==> config.mk <==
export PLATFORM = asap7
export DESIGN_NAME = i2c_config_sequencer
export DESIGN_NICKNAME = d
export VERILOG_FILES = /design/src/rtl/i2c_config_sequencer.sv
export SDC_FILE = /design/constraint.sdc
export NUM_CORES = 1
export LEC_CHECK = 0
export BUFFER_PORTS_ARGS = -buffer_cell BUFx2_ASAP7_75t_R
export CORE_MARGIN = 3
export CORE_UTILIZATION = 30
export CORNER = TC
export CTS_BUF_LIST = BUFx8_ASAP7_75t_R
export DETAILED_ROUTE_END_ITERATION = 7
export PLACE_DENSITY_LB_ADDON = 0.15
export REMOVE_ABC_BUFFERS = 1
export SLEW_MARGIN = 10
export SYNTH_ARGS = -nofsm -noshare
export SYNTH_HDL_FRONTEND = slang
export SYNTH_SLANG_ARGS = --single-unit
export TNS_END_PERCENT = 50
==> constraint.sdc <==
# times in ps, capacitances in fF
create_clock -name clk -period 340 [get_ports clk]
set_input_delay 51 -clock clk [delete_from_list [all_inputs] [get_ports clk]]
set_output_delay 51 -clock clk [all_outputs]
set_load 5 [all_outputs]
==> src/rtl/i2c_config_sequencer.sv <==
// Power-up / hot-plug register loader: walks a ROM of {reg, data} pairs and feeds
// one 24-bit write at a time to a single-transaction I2C write master.
module i2c_config_sequencer #(
   parameter int         NUM_REGS       = 32,
   parameter logic [7:0] SLAVE_ADDR     = 8'h72,
   parameter int         POWERUP_CYCLES = 1000000,
   parameter int         GAP_CYCLES     = 16,
   parameter int         MAX_RETRIES    = 3,
   localparam int        IDX_W          = (NUM_REGS > 1) ? $clog2(NUM_REGS) : 1
) (
   input  logic             clk,
   input  logic             reset_n,
   input  logic             start,
   input  logic             hpd,
   output logic [IDX_W-1:0] rom_index,
   input  logic [15:0]      rom_data,
   output logic [23:0]      i2c_data,
   output logic             i2c_go,
   input  logic             i2c_done,
   input  logic             i2c_ack_err,
   output logic             busy,
   output logic             config_done,
   output logic             config_err,
   output logic [2:0]       fsm_state
);

   // Handshake: i2c_go is a level request held from the cycle after ISSUE until the
   // cycle after i2c_done is seen high; i2c_data is frozen for that whole window.

   localparam int CNT_MAX = (POWERUP_CYCLES > GAP_CYCLES) ? POWERUP_CYCLES : GAP_CYCLES;
   localparam int CNT_W   = (CNT_MAX > 0) ? $clog2(CNT_MAX + 1) : 1;
   localparam int RETRY_W = (MAX_RETRIES > 0) ? $clog2(MAX_RETRIES + 1) : 1;

   localparam logic [CNT_W-1:0]   PWR_LAST   = CNT_W'((POWERUP_CYCLES > 0) ? POWERUP_CYCLES - 1 : 0);
   localparam logic [CNT_W-1:0]   GAP_LAST   = CNT_W'((GAP_CYCLES > 0) ? GAP_CYCLES - 1 : 0);
   localparam logic [RETRY_W-1:0] RETRY_LAST = RETRY_W'(MAX_RETRIES);
   localparam logic [IDX_W-1:0]   IDX_LAST   = IDX_W'(NUM_REGS - 1);

   typedef enum logic [2:0] {
      PWR_WAIT  = 3'd0,
      LOAD      = 3'd1,
      ISSUE     = 3'd2,
      WAIT_DONE = 3'd3,
      GAP       = 3'd4,
      DONE      = 3'd5,
      ERROR     = 3'd6
   } state_t;

   state_t             state;
   state_t             state_next;
   logic [CNT_W-1:0]   cnt;
   logic [IDX_W-1:0]   idx;
   logic [RETRY_W-1:0] retry;
   logic               table_end;
   logic               restart_pend;
   logic               hpd_meta;
   logic               hpd_sync;
   logic               hpd_prev;

   logic pwr_end;
   logic gap_end;
   logic ack_seen;
   logic restart_req;
   logic restart_take;

   assign pwr_end      = (cnt >= PWR_LAST);
   assign gap_end      = (cnt >= GAP_LAST) && !i2c_done;
   assign ack_seen     = (state == WAIT_DONE) && i2c_done;
   assign restart_req  = start | (hpd_sync & ~hpd_prev);
   assign restart_take = restart_pend &&
                         (((state == GAP) && gap_end) || (state == DONE) || (state == ERROR));

   assign rom_index = idx;
   assign fsm_state = state;

   always_ff @(posedge clk) begin
      if (!reset_n) state <= PWR_WAIT;
      else          state <= state_next;
   end

   always_comb begin
      state_next = state;
      case (state)
         PWR_WAIT:  if (pwr_end) state_next = LOAD;
         LOAD:      state_next = (rom_data == 16'hFFFF) ? DONE : ISSUE;
         ISSUE:     state_next = WAIT_DONE;
         WAIT_DONE: if (i2c_done)
                       state_next = (i2c_ack_err && (retry == RETRY_LAST)) ? ERROR : GAP;
         GAP:       if (gap_end)
                       state_next = (restart_pend || !table_end) ? LOAD : DONE;
         DONE,
         ERROR:     if (restart_pend) state_next = LOAD;
         default:   state_next = PWR_WAIT;
      endcase
   end

   always_comb begin
      i2c_go      = (state == WAIT_DONE);
      busy        = (state != DONE) && (state != ERROR);
      config_done = (state == DONE);
      config_err  = (state == ERROR);
   end

   // One counter serves both the power-up wait and the inter-transaction gap.
   always_ff @(posedge clk) begin
      if (!reset_n || (state_next != state)) begin
         cnt <= '0;
      end else if (((state == PWR_WAIT) && !pwr_end) || ((state == GAP) && (cnt < GAP_LAST))) begin
         cnt <= cnt + 1'b1;
      end
   end

   always_ff @(posedge clk) begin
      if (!reset_n) begin
         hpd_meta <= 1'b0;
         hpd_sync <= 1'b0;
         hpd_prev <= 1'b0;
      end else begin
         hpd_meta <= hpd;
         hpd_sync <= hpd_meta;
         hpd_prev <= hpd_sync;
      end
   end

   // Requests during power-up are dropped; a request coinciding with a take is merged.
   always_ff @(posedge clk) begin
      if (!reset_n || (state == PWR_WAIT)) restart_pend <= 1'b0;
      else if (restart_take)               restart_pend <= 1'b0;
      else if (restart_req)                restart_pend <= 1'b1;
   end

   // idx saturates at the last entry; table_end stands in for idx == NUM_REGS.
   always_ff @(posedge clk) begin
      if (!reset_n) begin
         idx       <= '0;
         retry     <= '0;
         table_end <= 1'b0;
         i2c_data  <= '0;
      end else begin
         if (restart_take || ((state == PWR_WAIT) && pwr_end)) begin
            idx       <= '0;
            retry     <= '0;
            table_end <= 1'b0;
         end else if (ack_seen) begin
            if (!i2c_ack_err) begin
               retry <= '0;
               if (idx == IDX_LAST) table_end <= 1'b1;
               else                 idx       <= idx + 1'b1;
            end else if (retry != RETRY_LAST) begin
               retry <= retry + 1'b1;
            end
         end
         if (state == LOAD) i2c_data <= {SLAVE_ADDR, rom_data};
      end
   end

endmodule

==> impl_results.md, run 1 <==
- Outcome: completed
- Vias per cell: ~6.4
- Max Root-Sink Buffers: 2
- Storage element area: between 15 and 20 sq um
- Sequential fraction of the synthesis area: 37.7%
- Area after DPL: about 46 sq um
- Clock sinks: 52
- Core ar.: 127 sq um
- M3 Wirelength: ~400 um
- Gpl congestion: around 0.5
- CTS tree: done
- Fin. Hold Viols: 0
- Critical Path RT: ~380 ps
- Mapped Avg Cell Area: about 0.12 sq um
- Min Tclk post-route: 326 ps
- Seq cells post-synth: between 50 and 60
- CTS root buf: BUFx8
- Final Instance Area: between 40 and 50 sq um
- Clock Latency Late Sink: around 52 ps
- Rows: 41
- R2r setup slk: 14 ps
- Share of layout cells above drive strength 1: between 40 and 50%
- GRT Util Overall: 3.83%
- Residual overflow from global routing: 0
- Max VDD drop: roughly 2300 uV
- CP arrival: roughly 370 ps
- RSZ-0062 raised after global routing: false
- First-pass GRT wire length: between 1 and 1.5 mm
- Largest net degree at the start of global routing: 26
- Post-CTS Setup Bufs: 0
- Max Fclk: 3.07 GHz
- Clock slew at reported path FFs: ~21 ps
- Starting Density: 31.6%
- Area Growth Syn to Fin: 18.4%
- Hold/Removal Path Class: in2reg
- Netlist cell types: 33
- H-tree levels: 2
- Post-Syn Area: a little over 40 sq um
- Total Wirelength: 969 um
- Setup Crit Path Kind: reg2reg
- WL/cell: 2.07 um
- M2 wire length: between 300 and 400 um
- # setup viols final: 0
- Worst r2r path cells: 6
- Inserted Diodes: 0
- Nets: approximately 400
- Rel. slew slack: 69.8%
- Fillers: 662
- Warnings, synthesis: 1
- Vias in the first global route: 2881
- Leak: 0.0504 uW
- Final Core Density: 37.4%
- Post-DP HPWL: about 750 um
- Critical Path Fanout Max: 11
- Max-slew violations: 0
- CTS resizes: 0
- DR WL M4: about 110 um
- Chip width: 17.6 um
- Die height: roughly 18 um
- Die area: 309 sq um
- Synthesized instance count: 330
- TritonCTS buffer count: 5
- CP endpoint kind: register
- Fin crit share: 95.8%
- Vias: approximately 3000
- Footprint of the multi-input gates: 20.8 sq um
- Max-cap violation count: 0
- Hold path cells: 2
- CP startpoint kind: register
- DRT iter0 DRCs: 74
- Worst Max-Slew Pin Slew: between 90 and 100 ps
- Hold buffer count at CTS: 0
- ANT nets after route: 0
- Detailed Routing Iterations Pass 1: 4
- Clk_skew: between 3 and 4 ps
- Power Dens Cells: 6800 nW/um^2
- Ports: 58
- IO Port Bufs: 53
- Remaining DRCs: 0
-- worst max-delay path, stage by stage, from the launching register on --
cell and delay [ps]:
DFFHQNx1 59, OR4x2 50, OR5x1 53, AND4x1 30, NOR2x1 51, OR2x2 38
AND4x1 30
-- power by group --
group / switching, uW / internal (uW)
registers: 0.664 / 181
logic: 7.88 / 6.29
clock network: 71.0 / 56.6
total: 79.6 / 244
-- metal layers --
metal | global-route usage [%] | part of all wire (%) | up-vias
M1 | - | - | 1232
M2 | 8.32 | 41 | 1580
M3 | 6.37 | 41 | 153
M4 | 2.36 | 11 | 41
M5 | 1.94 | 6.9 | 0
M6 | 0 | 0 | 0
M7 | 0 | 0 | -
-- synthesized netlist by cell type --
| master | n | area share, % |
|---|---|---|
| DFFHQNx1 | 52 | 38 |
| INVx1 | 49 | 5.3 |
| OR2x2 | 24 | 5.2 |
| OA211x2 | 23 | 6.7 |
| AND4x1 | 22 | 5.6 |
| BUFx2 | 22 | 4.0 |
| AND3x1 | 19 | 4.1 |
| AO21x1 | 14 | 3.0 |
| NAND2x1 | 14 | 3.0 |
| OR3x1 | 13 | 2.8 |
| NOR2x1 | 10 | 2.2 |
| XNOR2x2 | 10 | 4.0 |
| AND2x2 | 9 | 2.0 |
| OA21x2 | 7 | 1.8 |
| OAI21x1 | 7 | 2.0 |
| AND5x1 | 5 | 1.4 |
| AOI21x1 | 5 | 1.4 |
| OR5x1 | 5 | 1.4 |
| OR4x1 | 3 | 0.76 |
| AO31x2 | 2 | 1.2 |
| BUFx3 | 2 | 0.43 |
| INVx2 | 2 | 0.29 |
| AO21x2 | 1 | 0.25 |
| AO221x1 | 1 | 0.36 |
| AO32x1 | 1 | 0.29 |
| AOI22x1 | 1 | 0.36 |
| BUFx6f | 1 | 0.36 |
| NAND3x1 | 1 | 0.40 |
| NOR3x1 | 1 | 0.40 |
| OA33x2 | 1 | 0.36 |
| OAI22x1 | 1 | 0.36 |
| OR4x2 | 1 | 0.29 |
| TIELOx1 | 1 | 0.11 |
-- cells in the final DEF (no fill, tap or decap), drive strengths merged --
cell type,synthesis,layout
AND5,5,5
OA211,23,23
OAI22,1,1
NAND2,14,14
AO21,15,15
AO32,1,1
AO31,2,2
NAND3,1,1
OAI21,7,7
AND3,19,19
AOI22,1,1
OR3,13,13
BUF,25,75
TIELO,1,4
AND2,9,9
XNOR2,10,10
OR4,4,4
AOI21,5,5
AO221,1,1
CKINVDC,0,1
INV,51,53
OR5,5,5
OR2,24,24
OA33,1,1
AND4,22,22
NOR3,1,1
OA21,7,7
NOR2,10,10
DFFHQN,52,52
-- registers in the layout, summed over array words and instances, names as in the netlist --
register and cells:
i2c_data 17, hpd_meta 1, retry 2, hpd_sync 1
rom_index 5, fsm_state 3, restart_pend 1, hpd_prev 1
table_end 1, cnt 20
-- cells by family after synthesis --
group           synth area share (%)
xor+xnor                        3.99
flops                           37.7
compound gates                  18.1
other cells                    0.109
buf+inv                         10.4
simple gates                    29.7
-- per-stage QoR --
step | total power [uW] | setup TNS [ps] | hold WS (ps) | setup slack, ps | instances
after floorplan | 196 | -8.01 | 48.2 | -8.01 | 308
after global placement | 204 | 0 | 50.0 | 18.0 | 460
after detailed placement | 204 | 0 | 49.9 | 15.3 | 460
after CTS | 327 | 0 | 14.7 | 16.3 | 468
after global routing | 333 | 0 | 13.3 | 4.88 | 468
final | 324 | 0 | 16.0 | 14.2 | 468
-- worst paths after layout --
check / startpoint / endpoint
worst max-delay path: cnt[1] / cnt[11]
worst min-delay path: hpd / hpd_meta
worst max register to register: cnt[1] / cnt[11]
worst min register to register: hpd_meta / hpd_sync
-- area by class of cell --
cell class                 instances  area share (%)
sequential                        52            31.8
clock buffer                       5            1.84
clock inverter                     3            1.13
inverter                          51            4.74
timing repair buffer              70            11.4
tie                                4           0.367
tap                               82            5.02
multi-input combinational        201            43.7
No activity file was read; power rests on OpenSTA's default activity.
==> run 2: changes to the inputs <==
- ABC_AREA: not set -> 1
==> impl_results.md, run 2 <==
- Worst Max-Slew Pin Slew: between 90 and 100 ps
- Rows: 48
- Total Wirelength: slightly above 1 mm
- Critical Path RT: 378 ps
- Critical path startpoint: fsm_state[1]
- Clock sinks: between 50 and 60
- Post-Place Cells: roughly 550
- Clock Latency Late Sink: just over 50 ps
- Post-DP HPWL: about 830 um
- Worst r2r path cells: 9
- Die height: 19.2 um
- CP startpoint kind: register
- CTS root buf: BUFx8
- Final Core Density: between 30% and 40%
- CTS tree: done
- Final Instance Count excl. Fillers: between 500 and 600
- Post-CTS Setup Bufs: 0
- # setup viols final: 0
- Seq cells post-synth: 52
- Switching share of power: roughly two fifths
- Async SR Flop Fraction: 0%
- Largest net degree at the start of global routing: 26
- Grt M3 use: around 6.5%
- Clock share of power: between 10% and 20%
- Post-Syn Area: approximately 53 sq um
- Largest family of logic cells by synthesized area: simple AND/OR/NAND/NOR gates
- CP endpoint kind: register
- IO Port Bufs: 53
- Biggest area consumer among synthesized cells: DFFHQNx1
- Nets: between 400 and 500
- Critical Path Fanout Max: 7
- Critical path cell sequence: NAND2x2, NOR2x1, INVx1, AND3x1, OAI21x1, AOI21x1, NAND2x2, BUFx3, NOR2x2
- GR Util M2: under 10%
- Clk_skew: around 3.8 ps
- Cell count along the critical path: 9
- ANT nets after route: 0
- Most frequent cells in the layout: NOR2x1, BUFx2, INVx1, DFFHQNx1, NAND2x1
- DRT iter0 DRCs: 50
- Bufs and invs on worst path: 2
- Hold path cells: 2
- WL/cell: around 1.8 um
- Sequential share of power: a little over a third
- Clock slew at reported path FFs: approximately 20 ps
- Netlist cell types: 35
- Inserted Diodes: 0
- Gpl congestion: between 0.5 and 0.6
- Setup TNS: 0 ps
- Warnings, synthesis: 1
- TritonCTS buffer count: 5
- Top Family by Delay on Critical Path: simple AND/OR/NAND/NOR gates
- Synth top area cells: DFFHQNx1, NOR2x1, NOR2x2, OA21x2, NAND2x1
- CP max stage cell: DFFHQNx1
- Gr busiest metal: M3
- Outcome: completed
- H-tree levels: 2
- Leak: approximately 0.056 uW
- Min Tclk post-route: ~320 ps
- Fin. Hold Viols: 0
- Most frequent cell after synthesis: NOR2x1
- GRT Util Overall: around 3.4%
- Vias per cell: around 5.7
- Register name with the most flops: cnt
- Max VDD drop: approximately 2300 uV
- Power Dens Cells: between 10000 and 15000 nW/um^2
- Chip width: about 19 um
- Comb pwr share: between 40 and 50%
- Vias in the first global route: between 3000 and 4000
- Worst path most repeated cell: NAND2x2
- Setup Crit Path Kind: reg2reg
- Die area: 370 sq um
- Share of layout cells above drive strength 1: around 41%
- Core ar.: ~170 sq um
- Largest register FFs: 20
- Switching pwr: 256 uW
- Vias: about 3200
- Hold/Removal Path Class: in2reg
- Starting Density: 30.8%
- Top-area cell type share of the netlist area: just under 30%
- Rel. slew slack: around 70%
- Post-synthesis compound-gate area fraction: ~17%
- Sequential fraction of the synthesis area: slightly below 30%
- HP Start: hpd
- Remaining DRCs: 0
- Area Growth Syn to Fin: 11.2%
- Crit Reg-Reg Startpoint: fsm_state[1]
- CP arrival: roughly 360 ps
- Max Root-Sink Buffers: 2
- Fin crit share: between 90% and 100%
- Ports: 58
- XOR/XNOR share of the synthesized area: 6.72%
- Synthesized instance count: 409
- Ys flop type: DFFHQNx1
- Mapped Avg Cell Area: 0.128 sq um
- Max-cap violation count: 0
- Internal: about 370 uW
- Adder-cell share of the synthesized area: 0%
- Residual overflow from global routing: 0
- RSZ-0062 raised after global routing: false
- Simple-gate share of the synthesized area: between 30% and 40%
- GRT M4 Usage: 2.60%
- Max Fclk: 3.13 GHz
- Slowest cell delay on critical path: 86 ps
- Detailed Routing Iterations Pass 1: 4
- Max-slew violations: 0
- Top post-synthesis cells by count: NOR2x1, DFFHQNx1, INVx1
- First-pass GRT wire length: roughly 1.6 mm
run 2: changes by cell type after synthesis, moves of 10 or more:
| cell | before | now |
|---|---|---|
| NOR3x1 | 1 | 11 |
| NOR2x1 | 10 | 53 |
| OR3x1 | 13 | 3 |
| BUFx2 | 22 | 12 |
| NOR2x2 | 0 | 27 |
| OA211x2 | 23 | 1 |
| OA21x2 | 7 | 36 |
| AND4x1 | 22 | 0 |
| NAND2x1 | 14 | 39 |
| XOR2x2 | 0 | 19 |
| OR2x2 | 24 | 0 |
| AOI21x1 | 5 | 29 |
run 2: area by class of cell:
class | instances | area [sq um]
fill | 853 | 112
multi-input combinational | 270 | 30.5
sequential | 52 | 15.2
timing repair buffer | 75 | 6.02
tap | 96 | 2.80
inverter | 56 | 2.73
clock buffer | 5 | 0.875
tie | 4 | 0.175
clock inverter | 1 | 0.0729
run 2: kinds of logic after synthesis:
logic type      Yosys count
xor+xnor                 22
buf+inv                  86
flops                    52
compound gates           82
simple gates            166
other cells               1
run 2: routing by layer:
metal | routed length (um) | part of all wire [%] | vias to the layer above
M1 | - | - | 1361
M2 | 371 | 37 | 1676
M3 | 454 | 45 | 105
M4 | 130 | 13 | 40
M5 | 49 | 4.9 | 0
M6 | 0 | 0 | 0
M7 | 0 | 0 | -
run 2: timing repair:
action / in CTS / in global routing
gates resized for setup: 0 / 1
hold buffers: 0 / 0
setup endpoints to repair: 0 / 6
run 2: path summary, 6_finish.rpt:
check             end  slack (ps)
min          hpd_meta          18
min reg2reg  hpd_sync          49
max reg2reg    cnt[6]          21
max            cnt[6]          21
run 2: power groups by stage:
stage / sequential (uW) / clock [uW] / combinational, uW
4_1_cts: 231 / 116 / 292
6_report: 231 / 111 / 288
2_1_floorplan: 240 / 0 / 205
3_3_place_gp: 238 / 0 / 291
5_1_grt: 231 / 121 / 303
3_5_place_dp: 238 / 0 / 292
run 2: through the flow:
| stage | hold WS, ps | area [sq um] | setup WS [ps] | total power, uW |
|---|---|---|---|---|
| after global routing | 15.8 | 58.4 | 5.34 | 655 |
| final | 18.4 | 58.4 | 20.8 | 630 |
| after floorplan | 48.5 | 48.6 | -108 | 445 |
| after global placement | 49.5 | 57.4 | 16.1 | 529 |
| after detailed placement | 49.3 | 57.4 | 10.8 | 530 |
| after CTS | 17.6 | 58.4 | 12.7 | 639 |
==> run 3: changes to the inputs <==
- clock period: 340 -> 370 ps (I/O delays scaled with it)
==> impl_results.md, run 3 (synthesis gave the netlist of run 2 again) <==
- Vias per cell: ~5.7
- Clock sinks: 52
- Critical path cell sequence: NAND2x2, NOR2x1, INVx1, AND3x1, OAI21x1, AOI21x1, NAND2x2, BUFx10, NOR2x2
- Detailed Routing Iterations Pass 1: 4
- Min Tclk post-route: around 340 ps
- Fin crit share: between 90% and 100%
- Critical Path RT: 407 ps
- Hold buffer count at CTS: 0
- Post-Place Cells: between 500 and 600
- Rel. slew slack: 68.3%
- CTS resizes: 0
- CP endpoint kind: register
- Post-CTS Setup Bufs: 0
- First-pass GRT wire length: between 1.5 and 2 mm
- Vias: about 3100
- Gpl congestion: ~0.52
- Rows: 48
- Max Root-Sink Buffers: 2
- Register name with the most flops: cnt
- Die area: 370 sq um
- Share of layout cells above drive strength 1: roughly two fifths
- CP max stage cell: DFFHQNx1
- Max-cap violation count: 0
- Chip width: a little under 20 um
- Remaining DRCs: 0
- Total Wirelength: around 1000 um
- ANT nets after route: 0
- Max Fclk: 2.92 GHz
- Fin. Hold Viols: 0
- Hold/Removal Path Class: in2reg
- TritonCTS buffer count: 5
- Switching share of power: between 40% and 50%
- Sequential share of power: between 30% and 40%
- H-tree levels: 2
- CTS tree: done
- WL/cell: approximately 1.8 um
- Max-slew violations: 0
- Worst path most repeated cell: NAND2x2
- Vias in the first global route: just over 3000
- Nets: ~470
- Outcome: completed
- Inserted Diodes: 0
- CP arrival: 380 ps
- Final Total Pwr: around 570 uW
- Largest register FFs: 20
- Setup Crit Path Kind: reg2reg
- Comb pwr share: a little over two fifths
- Largest net degree at the start of global routing: 26
- Area Growth Syn to Fin: 9.16%
- DRT iter0 DRCs: 40
- IO Port Bufs: 53
- # setup viols final: 0
- Power Dens Cells: 9920 nW/um^2
- Clk_skew: 3.35 ps
- Clock slew at reported path FFs: between 20 and 25 ps
- Clock Latency Late Sink: between 50 and 60 ps
- R2r setup slk: ~28 ps
- Internal: approximately 330 uW
- Slowest cell delay on critical path: around 90 ps
- Max VDD drop: between 2000 and 2500 uV
- Worst Max-Slew Pin Slew: 102 ps
- Clock share of power: just under 20%
- GRT Util Overall: 3.42%
- Most frequent cells in the layout: NOR2x1, BUFx2, INVx1, DFFHQNx1, NAND2x1
- RSZ-0062 raised after global routing: false
- CTS root buf: BUFx8
- Final Instance Count excl. Fillers: about 550
- Starting Density: 30.8%
- Leak: between 0.05 and 0.06 uW
- Ports: between 50 and 60
- Switching pwr: about 240 uW
- Die height: 19.2 um
- CP startpoint kind: register
- Core ar.: 171 sq um
- Post-DP HPWL: just over 800 um
- Critical Path Fanout Max: 20
- Residual overflow from global routing: 0
[run 3: cell types whose count changed in the layout (fill, tap and decap cells not counted)]
cell      delta
DFFHQNx2     -1
INVx1        +1
INVx6        +1
BUFx6f       -1
BUFx3       -12
DFFHQNx1     +1
[run 3: critical path, delay by kind of cell, from the launching register on]
kind,cells,cell delay (ps)
and+or+nand+nor,5,132
buffers and inverters,2,59
DFF,1,87
AOI/OAI and AO/OA,2,35
[run 3: cell type report]
cell class	count	area, sq um
tap	96	2.80
sequential	52	15.2
multi-input combinational	270	30.5
clock buffer	5	0.875
timing repair buffer	62	4.83
tie	4	0.175
inverter	56	2.73
clock inverter	3	0.233
fill	831	113
[run 3: layer usage]
metal	track usage (%)	up-vias	wire length (um)
M6	0	0	0
M3	6.39	95	439
M4	2.92	41	136
M2	6.35	1636	370
M5	1.16	0	48
M1	-	1337	-
M7	0	-	0
[run 3: worst paths after layout]
path,start,end,depth (start not counted)
worst max-delay path,fsm_state[1],cnt[8],9
worst min-delay path,hpd,hpd_meta,2
worst max register to register,fsm_state[1],cnt[8],9
worst min register to register,hpd_meta,hpd_sync,1
[run 3: metrics by stage]
step	hold slack, ps	cell area (sq um)	TNS, ps	util [%]	worst slack, ps
after floorplan	48.5	48.6	-1566	-	-78.3
after global placement	49.9	56.2	0	32.9	36.9
after detailed placement	50.0	56.2	0	32.9	31.7
after CTS	20.0	57.3	0	33.6	32.6
after global routing	18.2	57.3	0	33.6	11.5
final	21.2	57.3	0	33.6	27.7
[run 3: power by group through the flow]
| stage | sequential, uW | clock (uW) | combinational, uW |
|---|---|---|---|
| after floorplan | 221 | 0 | 188 |
| after global placement | 220 | 0 | 248 |
| after detailed placement | 221 | 0 | 249 |
| after CTS | 214 | 114 | 250 |
| after global routing | 214 | 119 | 258 |
| final | 213 | 110 | 245 |
